`src/rtl/steering_pkg.sv`:
```
// Shared constants, state type and helpers for the steering slew block.
// Pure definitions; no latency, no backpressure.
package steering_pkg;
   localparam int ANGLE_W = 10;

   localparam logic [2:0] ADDR_ID      = 3'd0;
   localparam logic [2:0] ADDR_TARGET  = 3'd1;
   localparam logic [2:0] ADDR_STEP    = 3'd2;
   localparam logic [2:0] ADDR_DIVIDER = 3'd3;
   localparam logic [2:0] ADDR_MIN     = 3'd4;
   localparam logic [2:0] ADDR_MAX     = 3'd5;
   localparam logic [2:0] ADDR_STATUS  = 3'd6;
   localparam logic [2:0] ADDR_CTRL    = 3'd7;

   localparam int CTRL_EN_BIT   = 0;
   localparam int CTRL_SNAP_BIT = 2;

   typedef enum logic [1:0] {DISABLED, IDLE, RAMP} steer_state_t;

   function automatic logic [31:0] be_merge(input logic [31:0] old_v,
                                            input logic [31:0] new_v,
                                            input logic [3:0]  be);
      logic [31:0] res;
      res = old_v;
      for (int i = 0; i < 4; i++)
         if (be[i]) res[8*i +: 8] = new_v[8*i +: 8];
      return res;
   endfunction

   // An inverted window (MIN > MAX) pins the result at MIN.
   function automatic logic [ANGLE_W-1:0] clamp_angle(input logic [ANGLE_W-1:0] tgt,
                                                      input logic [ANGLE_W-1:0] mn,
                                                      input logic [ANGLE_W-1:0] mx);
      if (mn > mx)       return mn;
      else if (tgt < mn) return mn;
      else if (tgt > mx) return mx;
      else               return tgt;
   endfunction
endpackage

```
`src/rtl/steer_tick_div.sv`:
```
// Prescaler: counts 0..i_div and pulses o_tick combinationally at i_div.
// Count held at 0 while disabled or cleared; no backpressure.
module steer_tick_div (
   input  logic        i_clk,
   input  logic        i_rst,
   input  logic        i_en,
   input  logic        i_clr,
   input  logic [15:0] i_div,
   output logic        o_tick
);
   logic [15:0] r_cnt;

   assign o_tick = i_en && (r_cnt >= i_div);

   always_ff @(posedge i_clk or posedge i_rst) begin
      if (i_rst)              r_cnt <= '0;
      else if (i_clr || !i_en) r_cnt <= '0;
      else if (o_tick)        r_cnt <= '0;
      else                    r_cnt <= r_cnt + 16'd1;
   end
endmodule

```
`src/rtl/steering_ramp.sv`:
```
// Avalon-MM slave slewing a 10-bit servo angle toward a clamped target at STEP per tick.
// Writes take effect on the write edge, reads return one clock later; waitrequest is never asserted.
module steering_ramp
   import steering_pkg::*;
#(
   parameter logic [ANGLE_W-1:0] ANGLE_RESET = 10'd512,
   parameter logic [31:0]        ID_WORD     = 32'hEA680013
) (
   input  logic               csi_MCLK_clk,
   input  logic               rsi_MRST_reset,
   input  logic [31:0]        avs_ctrl_writedata,
   output logic [31:0]        avs_ctrl_readdata,
   input  logic [3:0]         avs_ctrl_byteenable,
   input  logic [2:0]         avs_ctrl_address,
   input  logic               avs_ctrl_write,
   input  logic               avs_ctrl_read,
   output logic               avs_ctrl_waitrequest,
   output logic [ANGLE_W-1:0] angle_out,
   output logic               busy,
   output logic               at_target
);
   logic [ANGLE_W-1:0] r_target, r_min, r_max, r_angle;
   logic [7:0]         r_step;
   logic [15:0]        r_div;
   logic               r_enable, r_snap;
   logic [31:0]        r_rdata;
   steer_state_t       r_state;

   logic [ANGLE_W-1:0] w_eff, w_slew, w_angle_nxt;
   steer_state_t       w_state_nxt;
   logic [31:0]        w_reg_view, w_merge;
   logic               w_tick, w_up, w_unused;
   logic [10:0]        w_gap, w_mv, w_sum;

   assign w_eff     = clamp_angle(r_target, r_min, r_max);
   assign angle_out = r_angle;
   assign busy      = (r_state == RAMP);
   assign at_target = (r_angle == w_eff);
   assign avs_ctrl_readdata    = r_rdata;
   assign avs_ctrl_waitrequest = 1'b0;

   steer_tick_div u_div (
      .i_clk  (csi_MCLK_clk),
      .i_rst  (rsi_MRST_reset),
      .i_en   (r_state == RAMP),
      .i_clr  (avs_ctrl_write && (avs_ctrl_address == ADDR_DIVIDER)),
      .i_div  (r_div),
      .o_tick (w_tick)
   );

   always_comb begin
      w_reg_view = '0;
      case (avs_ctrl_address)
         ADDR_ID:      w_reg_view = ID_WORD;
         ADDR_TARGET:  w_reg_view = {22'd0, r_target};
         ADDR_STEP:    w_reg_view = {24'd0, r_step};
         ADDR_DIVIDER: w_reg_view = {16'd0, r_div};
         ADDR_MIN:     w_reg_view = {22'd0, r_min};
         ADDR_MAX:     w_reg_view = {22'd0, r_max};
         ADDR_STATUS:  w_reg_view = {6'd0, r_angle, 14'd0, at_target, busy};
         ADDR_CTRL:    w_reg_view = {31'd0, r_enable};
         default:      w_reg_view = '0;
      endcase
   end

   assign w_merge  = be_merge(w_reg_view, avs_ctrl_writedata, avs_ctrl_byteenable);
   assign w_unused = ^w_merge[31:16];

   // Slew arithmetic at 11 bits; the move is capped at the remaining gap so it cannot overshoot.
   assign w_up   = (w_eff > r_angle);
   assign w_gap  = w_up ? ({1'b0, w_eff} - {1'b0, r_angle}) : ({1'b0, r_angle} - {1'b0, w_eff});
   assign w_mv   = ({3'd0, r_step} >= w_gap) ? w_gap : {3'd0, r_step};
   assign w_sum  = w_up ? ({1'b0, r_angle} + w_mv) : ({1'b0, r_angle} - w_mv);
   assign w_slew = w_sum[10] ? (w_up ? 10'h3FF : 10'h000) : w_sum[9:0];

   always_comb begin
      w_state_nxt = r_state;
      w_angle_nxt = r_angle;
      if (r_snap) begin
         w_angle_nxt = w_eff;
         w_state_nxt = r_enable ? IDLE : DISABLED;
      end else if (!r_enable) begin
         w_state_nxt = DISABLED;
      end else begin
         case (r_state)
            DISABLED: w_state_nxt = IDLE;
            IDLE: begin
               if (r_step == '0)          w_angle_nxt = w_eff;
               else if (r_angle != w_eff) w_state_nxt = RAMP;
            end
            RAMP: begin
               if (r_step == '0) begin
                  w_angle_nxt = w_eff;
                  w_state_nxt = IDLE;
               end else begin
                  if (w_tick) w_angle_nxt = w_slew;
                  if (w_angle_nxt == w_eff) w_state_nxt = IDLE;
               end
            end
            default: w_state_nxt = IDLE;
         endcase
      end
   end

   always_ff @(posedge csi_MCLK_clk or posedge rsi_MRST_reset) begin
      if (rsi_MRST_reset) begin
         r_state <= IDLE;
         r_angle <= ANGLE_RESET;
      end else begin
         r_state <= w_state_nxt;
         r_angle <= w_angle_nxt;
      end
   end

   always_ff @(posedge csi_MCLK_clk or posedge rsi_MRST_reset) begin
      if (rsi_MRST_reset) begin
         r_target <= ANGLE_RESET;
         r_step   <= 8'd1;
         r_div    <= 16'd0;
         r_min    <= '0;
         r_max    <= 10'd1023;
         r_enable <= 1'b1;
         r_snap   <= 1'b0;
         r_rdata  <= '0;
      end else begin
         r_snap <= 1'b0;
         if (avs_ctrl_write) begin
            case (avs_ctrl_address)
               ADDR_TARGET:  r_target <= w_merge[ANGLE_W-1:0];
               ADDR_STEP:    r_step   <= w_merge[7:0];
               ADDR_DIVIDER: r_div    <= w_merge[15:0];
               ADDR_MIN:     r_min    <= w_merge[ANGLE_W-1:0];
               ADDR_MAX:     r_max    <= w_merge[ANGLE_W-1:0];
               ADDR_CTRL: begin
                  r_enable <= w_merge[CTRL_EN_BIT];
                  r_snap   <= avs_ctrl_byteenable[0] & avs_ctrl_writedata[CTRL_SNAP_BIT];
               end
               default: ;
            endcase
         end
         if (avs_ctrl_read && !avs_ctrl_write) r_rdata <= w_reg_view;
      end
   end
endmodule
```
`config.mk`:
```
export PLATFORM = asap7
export DESIGN_NAME = steering_ramp
export DESIGN_NICKNAME = d
export VERILOG_FILES = /design/src/rtl/steering_pkg.sv /design/src/rtl/steer_tick_div.sv /design/src/rtl/steering_ramp.sv
export SDC_FILE = /design/constraint.sdc
export NUM_CORES = 1
export LEC_CHECK = 0
export BUFFER_PORTS_ARGS = -buffer_cell BUFx4_ASAP7_75t_R
export CAP_MARGIN = 20
export CORE_ASPECT_RATIO = 0.9
export CORE_MARGIN = 0.5
export CORE_UTILIZATION = 45
export CORNER = BC
export DETAILED_ROUTE_END_ITERATION = 10
export PLACE_DENSITY = 0.72
export SYNTH_ARGS = -nofsm -noshare
export SYNTH_HDL_FRONTEND = slang
export SYNTH_SLANG_ARGS = --single-unit
```
`constraint.sdc`:
```
# times in ps, capacitances in fF
create_clock -name csi_MCLK_clk -period 1080 [get_ports csi_MCLK_clk]
set_input_delay 324 -clock csi_MCLK_clk [delete_from_list [all_inputs] [get_ports csi_MCLK_clk]]
set_output_delay 324 -clock csi_MCLK_clk [all_outputs]
set_load 3 [all_outputs]
```
==> results by group, run 1 <==
Outcome
  • Status: finished clean

Detailed routing
  • Vias: 11498
  • Drt total wl: 3.480 mm
  • M3 routed WL: 1.738 mm
  • TritonRoute pass-1 iters: 4
  • Via density: 8.155
  • Residual DRC: 0
  • Post-DRT Antenna Nets: 0
  • WL M4: 355 um
  • WL M2: 1.350 mm
  • Initial DRC Count: 292
  • WL per Instance: 2.468 um

Die
  • Core Region: 332.2 um^2
  • Initial Utilization: 45.40%
  • Die height: 18.37 um
  • Die Span X: 20.30 um
  • Die ar.: 372.8 um^2
  • # IOs: 88
  • Row Count: 64

Worst setup path
  • Worst-path cell with the longest stage delay: DFFASRHQNx1
  • Crit Reg-Reg Endpoint: r_state[0]
  • Setup crit start kind: flop
  • Buf/Inv on CP: 0
  • Critical Path AT: 1002 ps
  • R2r setup slk: 116 ps
  • Most used cell, CP: OR4x1
  • Crit path required time: 1119 ps
  • Crit path max fanout: 21
  • Worst Setup EP: r_state[0]
  • Endpoint class of the critical path: flop
  • Worst path max stage delay: 83 ps
  • Register-to-Register Path Depth: 28
  • CP Depth: 28
  • Crit path from: r_max[9]
  • Delay-heaviest family, CP: compound AO/OA/AOI/OAI gates
  • CP Class: flop to flop
  • Worst r2r src: r_max[9]

Logic synthesis
  • Top-area cell type share of the netlist area: 27.90%
  • Top post-synthesis cells by count: 121 x NAND2x1, 111 x DFFASRHQNx1, 104 x INVx1
  • Count leader, synth: NAND2x1
  • Yosys warns: 1
  • Fraction of registers with async set/reset: 100.0%
  • Count of cell types in the netlist: 59
  • Avg Synthesized Cell Area: 0.1282 um^2
  • Leading post-synthesis cells by cell area: DFFASRHQNx1 28%, NAND2x1 7.0%, AO21x1 5.9%
  • Sequential share of the synthesized area: 27.90%
  • Post-synth top area cell: DFFASRHQNx1
  • Register bit total from synthesis: 111
  • Main synth FF type: DFFASRHQNx1
  • Synthesized cell area: 150.8 um^2
  • Cells after synthesis: 1176

Clocking
  • Bufs on Longest Clock Path: 2
  • Post-CTS Setup Inserts: 0
  • Htree depth: 3
  • CTS Buf Count: 9
  • Clock Tree Root: BUFx4
  • Clk Latency, worst-skew pair: 53 ps
  • Hold_buf cts: 0
  • Post_cts resized: 0
  • Reg clk slew, reported paths: 29 ps
  • Clock tree sinks: 111
  • CTS tree: built

Placed design
  • Routability cong.: 0.5768
  • DP Area: 158.4 um^2
  • Pre-CTS WS: 136.7 ps
  • I/O Buffers: 66
  • HPWL Detailed: 2.674 mm
  • Placed cell count: 1394

Finish
  • Non-Filler Instances: 1410
  • Final non-filler cell area: 161.1 um^2
  • P&R area growth vs syn: 6.826%
  • Nets@finish: 1324
  • Ratio of cells with drive above 1 in the final layout: 31.12%
  • Ant. Diodes: 0

GRT
  • First-pass GRT wire length: 5.327 mm
  • Number of global-route vias before repair: 9840
  • Gr ovfl total: 0
  • GRT Overall Usage: 11.18%
  • Largest net degree at the start of global routing: 58

STA
  • Final setup TNS: 0 ps
  • # setup viols final: 0
  • Max-slew violation count: 0
  • Worst clock skew: 5.182 ps
  • Worst relative slew slack: 29.77%
  • Final Hold Fails: 0
  • Fin worst setup slack: 116.4 ps
  • Worst Max-Slew Pin Slew: 224.7 ps
  • Final Cycle Share: 89.22%
  • RSZ-0062 raised after global routing: no
  • Achievable frequency: 1.038 GHz
  • Final Critical Period: 963.6 ps

Run
  • Max_cap viols: 0

Hold path
  • Worst Hold Class: flop to flop
layout make-up:
class,count,area [um^2]
multi-input cells,864,95.83
flip-flops and latches,111,42.08
clock inverters,6,1.545
clock buffers,10,1.152
tie cells,114,4.986
fillers,1703,171.1
well taps,128,3.732
repair buffers,67,6.823
inverters,110,4.943
metal layers:
layer / part of all wire [%] / GRT usage [%] / vias to the layer above
M1: - / - / 4183
M2: 39 / 28.80 / 6456
M3: 50 / 22.47 / 793
M4: 10 / 1.921 / 66
M5: 1.0 / 1.233 / 0
M6: 0 / 0 / 0
M7: 0 / 0 / -
placed cells by master, fill, tap and decap left out, drive strengths merged, types with 18 or more instances in the layout:
master and instances:
NOR2 59, AOI21 27, AND3 42, OA211 33, OR3 44, AND2 51
XNOR2 39, OR2 25, OAI21 27, DFFASRHQN 111, INV 112, BUF 77
AO22 18, AO21 107, OA21 80, MAJ 33, TIEHI 111, NAND2 122
registers in the layout (all words and copies together), names as in the netlist:
signal / flops
r_step: 8
r_min: 10
angle_out: 10
u_div.r_cnt: 16
r_enable: 1
r_max: 10
r_snap: 1
r_target: 10
r_state: 2
r_div: 16
avs_ctrl_readdata: 27
how the worst min path moves through the flow:
stage	startpoint	endpoint	slack, ps	cells past startpoint
6_report	avs_ctrl_readdata[30]	avs_ctrl_readdata[30]	38	1
5_1_grt	avs_ctrl_readdata[30]	avs_ctrl_readdata[30]	39	1
4_1_cts	avs_ctrl_readdata[30]	avs_ctrl_readdata[30]	39	1
3_5_place_dp	avs_ctrl_readdata[15]	avs_ctrl_readdata[15]	38	1
3_3_place_gp	avs_ctrl_readdata[14]	avs_ctrl_readdata[14]	38	1
2_1_floorplan	avs_ctrl_readdata[11]	avs_ctrl_readdata[11]	37	1
metrics by stage:
stage / utilization, % / hold WS [ps]
after global placement: 47.68 / 38.01
after floorplan: - / 36.88
after detailed placement: 47.68 / 38.40
after CTS: 48.49 / 38.77
after global routing: 48.49 / 39.40
final: 48.49 / 38.49
cells by family (layout without fill, tap and decap cells):
group / after synthesis / count (layout) / share of synthesized area (%)
AO/OA/AOI/OAI: 385 / 385 / 30.44
AND/OR/NAND/NOR: 395 / 395 / 24.59
XOR/XNOR: 47 / 47 / 5.115
other: 2 / 114 / 0.05801
flip-flops: 111 / 111 / 27.90
adder cells (fa/ha/maj): 37 / 37 / 3.413
buffers and inverters: 199 / 193 / 8.489
Power of run 1 is left out: the tool's default activity adds up to more than one toggle a clock period on the data nets, which glitch-free logic cannot reach.
==> run 2, diff against run 1 <==
--- a/config.mk
+++ b/config.mk
@@ -11,8 +11,10 @@
 export CORE_MARGIN = 0.5
 export CORE_UTILIZATION = 45
 export CORNER = BC
+export CTS_BUF_LIST = BUFx8_ASAP7_75t_R
 export DETAILED_ROUTE_END_ITERATION = 10
 export PLACE_DENSITY = 0.72
+export RECOVER_POWER = 25
 export SYNTH_ARGS = -nofsm -noshare
 export SYNTH_HDL_FRONTEND = slang
 export SYNTH_SLANG_ARGS = --single-unit
==> results by group, run 2 (synthesis gave the netlist of run 1 again) <==
STA
  • Worst Max-Slew Pin Slew: 382.7 ps
  • RSZ-0062 raised after global routing: no
  • Achievable frequency: 1.034 GHz
  • # setup viols final: 0
  • Final Hold Fails: 0
  • Worst relative slew slack: -19.60%
  • Final Cycle Share: 89.58%
  • Final setup TNS: 0 ps
  • Max-slew violation count: 58
  • Final Critical Period: 967.5 ps
  • Hold slack final: 38.48 ps
  • Worst clock skew: 6.018 ps

Placed design
  • Routability cong.: 0.5768
  • Placed cell count: 1394
  • I/O Buffers: 66
  • HPWL Detailed: 2.674 mm

Detailed routing
  • WL M4: 357 um
  • WL per Instance: 2.463 um
  • Vias: 11496
  • Post-DRT Antenna Nets: 0
  • Residual DRC: 0
  • Drt total wl: 3.473 mm
  • Initial DRC Count: 342
  • TritonRoute pass-1 iters: 4
  • Via density: 8.153
  • M3 routed WL: 1.729 mm
  • WL M2: 1.351 mm

Finish
  • Ratio of cells with drive above 1 in the final layout: 31.05%
  • Largest register FFs: 27
  • Most frequent cells in the layout: 121 x NAND2x1, 111 x DFFASRHQNx1, 111 x TIEHIx1, 104 x INVx1, 102 x AO21x1
  • P&R area growth vs syn: 7.106%
  • Non-Filler Instances: 1410
  • Nets@finish: 1324
  • Ant. Diodes: 0
  • Commonest non-fill, non-tap cell in the layout: NAND2x1

Outcome
  • Failing checks: capacitance limit, slew limit
  • Status: finished, violations left

GRT
  • Number of global-route vias before repair: 9839
  • First-pass GRT wire length: 5.330 mm
  • Largest net degree at the start of global routing: 58
  • Gr ovfl total: 0
  • GRT Overall Usage: 11.19%

Hold path
  • WHS Path Cells: 1
  • Worst Hold Class: flop to flop
  • Hold EP: avs_ctrl_readdata[30]
  • Hold path start: avs_ctrl_readdata[30]

Worst setup path
  • Register-to-Register Path Depth: 28
  • Most used cell, CP: OR4x1
  • R2r setup slk: 113 ps
  • CP Class: flop to flop
  • Worst-path cell with the longest stage delay: DFFASRHQNx1
  • Worst r2r src: r_max[9]
  • Crit Reg-Reg Endpoint: r_state[0]
  • Buf/Inv on CP: 0
  • Crit path required time: 1109 ps
  • Delay-heaviest family, CP: compound AO/OA/AOI/OAI gates
  • Critical Path AT: 997 ps
  • Crit path max fanout: 21
  • Worst path max stage delay: 81 ps
  • Setup crit start kind: flop
  • Endpoint class of the critical path: flop

Die
  • Die ar.: 372.8 um^2
  • Core Region: 332.2 um^2
  • Die Span X: 20.30 um
  • # IOs: 88
  • Row Count: 64
  • Initial Utilization: 45.40%
  • Die height: 18.37 um

Clocking
  • Bufs on Longest Clock Path: 2
  • CTS Buf Count: 9
  • Clk Latency, worst-skew pair: 46 ps
  • Post_cts resized: 0
  • Hold_buf cts: 0
  • Clock tree sinks: 111
  • Reg clk slew, reported paths: 19 ps
  • CTS tree: built
  • Post-CTS Setup Inserts: 0
  • Htree depth: 3
  • Clock Tree Root: BUFx8

Run
  • Max_cap viols: 1
## run 2: layout make-up
| class | instances | area (um^2) |
|---|---|---|
| Clock buffer | 9 | 1.575 |
| Clock inverter | 7 | 1.604 |
| Fill cell | 1689 | 170.7 |
| Inverter | 110 | 4.928 |
| Multi-Input combinational cell | 864 | 95.83 |
| Sequential cell | 111 | 42.08 |
| Tap cell | 128 | 3.732 |
| Tie cell | 114 | 4.986 |
| Timing Repair Buffer | 67 | 6.780 |
## run 2: through the flow
stage / area, um^2 / utilization, % / setup slack (ps)
after floorplan: 155.7 / - / 248.3
after global placement: 158.4 / 47.68 / 141.9
after detailed placement: 158.4 / 47.68 / 136.7
after CTS: 161.6 / 48.64 / 130.0
after global routing: 161.5 / 48.62 / 96.96
final: 161.5 / 48.62 / 112.5
## run 2: how the worst max path moves through the flow
| stage | start | end | slack (ps) | cells after the start |
|---|---|---|---|---|
| floorplan | r_max[6] | r_state[0] | 248 | 35 |
| global placement | r_min[9] | r_state[0] | 142 | 28 |
| detailed placement | r_max[9] | r_state[0] | 137 | 28 |
| CTS | r_max[9] | r_state[0] | 130 | 28 |
| global route | r_max[9] | r_state[0] | 97 | 28 |
| finish | r_max[9] | r_state[0] | 113 | 28 |
## run 2: worst register-to-register path: cells and delay by family (launching register included)
kind,cells,stage delay (ps)
and+or+nand+nor,10,235
xor gates and xnor gates,3,84
AOI/OAI and AO/OA,13,445
adders and majority gates,2,106
DFF,1,81
## run 2: layer usage
metal / GRT usage [%] / up-vias
M1: - / 4182
M2: 28.92 / 6460
M3: 22.47 / 792
M4: 1.764 / 60
M5: 1.298 / 2
M6: 0 / 0
M7: 0 / -
Power of run 2 is left out for the same reason.
==> run 3, diff against run 2 <==
--- a/config.mk
+++ b/config.mk
@@ -7,13 +7,15 @@
 export LEC_CHECK = 0
 export BUFFER_PORTS_ARGS = -buffer_cell BUFx4_ASAP7_75t_R
 export CAP_MARGIN = 20
+export CELL_PAD_IN_SITES_DETAIL_PLACEMENT = 0
+export CELL_PAD_IN_SITES_GLOBAL_PLACEMENT = 1
 export CORE_ASPECT_RATIO = 0.9
 export CORE_MARGIN = 0.5
 export CORE_UTILIZATION = 45
 export CORNER = BC
 export CTS_BUF_LIST = BUFx8_ASAP7_75t_R
 export DETAILED_ROUTE_END_ITERATION = 10
-export PLACE_DENSITY = 0.72
+export PLACE_DENSITY = 0.84
 export RECOVER_POWER = 25
 export SYNTH_ARGS = -nofsm -noshare
 export SYNTH_HDL_FRONTEND = slang
==> results by group, run 3 (synthesis gave the netlist of run 1 again) <==
Worst setup path
  • Worst path max stage delay: 75 ps
  • Crit path required time: 1113 ps
  • Worst-path cell with the longest stage delay: DFFASRHQNx1
  • Endpoint class of the critical path: flop
  • Worst r2r src: r_min[9]
  • Register-to-Register Path Depth: 28
  • CP Class: flop to flop
  • R2r setup slk: 113 ps
  • Critical Path AT: 999 ps
  • Crit Reg-Reg Endpoint: r_state[0]
  • Setup crit start kind: flop
  • Crit path max fanout: 21

GRT
  • Number of global-route vias before repair: 10020
  • Largest net degree at the start of global routing: 58
  • Gr ovfl total: 0
  • First-pass GRT wire length: 5.454 mm
  • GRT Overall Usage: 11.50%

Outcome
  • Status: finished, violations left
  • Failing checks: capacitance limit, slew limit

Detailed routing
  • DR top layer: M5
  • Vias: 11635
  • TritonRoute pass-1 iters: 4
  • Post-DRT Antenna Nets: 0
  • WL M2: 1.393 mm
  • WL per Instance: 2.544 um
  • Drt total wl: 3.587 mm
  • Via density: 8.252
  • Residual DRC: 0
  • WL M4: 346 um
  • M3 routed WL: 1.787 mm
  • Initial DRC Count: 318

STA
  • Final Hold Fails: 0
  • Final Cycle Share: 89.50%
  • Hold slack final: 38.45 ps
  • Worst relative slew slack: -14.09%
  • Final setup TNS: 0 ps
  • RSZ-0062 raised after global routing: no
  • Worst Max-Slew Pin Slew: 365.1 ps
  • Max-slew violation count: 58
  • Final Critical Period: 966.6 ps
  • # setup viols final: 0
  • Achievable frequency: 1.035 GHz
  • Worst clock skew: 5.059 ps

Hold path
  • Worst Hold Class: flop to flop
  • WHS Path Cells: 1
  • Hold EP: avs_ctrl_readdata[13]
  • Hold path start: avs_ctrl_readdata[13]

Placed design
  • Routability cong.: 0.5804
  • HPWL Detailed: 2.730 mm
  • I/O Buffers: 66

Die
  • Core Region: 332.2 um^2
  • Initial Utilization: 45.40%
  • # IOs: 88
  • Die height: 18.37 um
  • Row Count: 64
  • Die Span X: 20.30 um
  • Die ar.: 372.8 um^2

Run
  • Max_cap viols: 1

Clocking
  • CTS Buf Count: 9
  • Post_cts resized: 0
  • Clock tree sinks: 111
  • Htree depth: 3
  • Clk Latency, worst-skew pair: 46 ps
  • Clock Tree Root: BUFx8
  • Bufs on Longest Clock Path: 2
  • Post-CTS Setup Inserts: 0
  • CTS tree: built
  • Reg clk slew, reported paths: 20 ps
  • Hold_buf cts: 0

Finish
  • P&R area growth vs syn: 7.097%
  • Largest register FFs: 27
  • Ratio of cells with drive above 1 in the final layout: 31.05%
  • Nets@finish: 1324
  • Commonest non-fill, non-tap cell in the layout: NAND2x1
  • Ant. Diodes: 0
  • Most frequent cells in the layout: 121 x NAND2x1, 111 x DFFASRHQNx1, 111 x TIEHIx1, 104 x INVx1, 102 x AO21x1
## run 3: changes by cell type in the layout (fill, tap and decap cells not counted)
cell,change
INVx4,+1
INVx5,-1
## run 3: critical path, delay by kind of cell (launching register included)
kind / cells / cell delay [ps]
XOR/XNOR: 2 / 54
flip-flops: 1 / 75
AND/OR/NAND/NOR: 11 / 259
adder cells (fa/ha/maj): 2 / 106
AO/OA/AOI/OAI: 12 / 420
buffers and inverters: 1 / 19
## run 3: metal layers
metal,vias up,track usage (%)
M7,-,0
M6,0,0
M5,0,1.644
M4,76,2.110
M3,768,23.26
M2,6608,28.95
M1,4183,-
## run 3: final cells by class
cell class	instances	area [um^2]
Multi-Input combinational cell	864	95.83
Timing Repair Buffer	67	6.780
Tap cell	128	3.732
Clock inverter	7	1.589
Tie cell	114	4.986
Fill cell	1728	170.7
Clock buffer	9	1.575
Inverter	110	4.928
Sequential cell	111	42.08
## run 3: how the worst max path moves through the flow
stage	from	endpoint	slack, ps	cells past startpoint
after floorplan	r_max[6]	r_state[0]	248	35
after global placement	r_min[9]	r_state[0]	137	28
after detailed placement	r_min[9]	r_state[0]	136	28
after CTS	r_min[9]	r_state[0]	131	28
after global routing	r_min[9]	r_state[0]	93	28
final	r_min[9]	r_state[0]	113	28
## run 3: metrics by stage
step	worst slack [ps]	area, um^2	std cells	utilization (%)
floorplan	248.3	155.7	1288	-
global placement	137.4	158.4	1394	47.68
detailed placement	135.7	158.4	1394	47.68
CTS	131.1	161.6	1410	48.64
global route	93.07	161.5	1410	48.62
finish	113.4	161.5	1410	48.62
Power of run 3 is left out for the same reason.
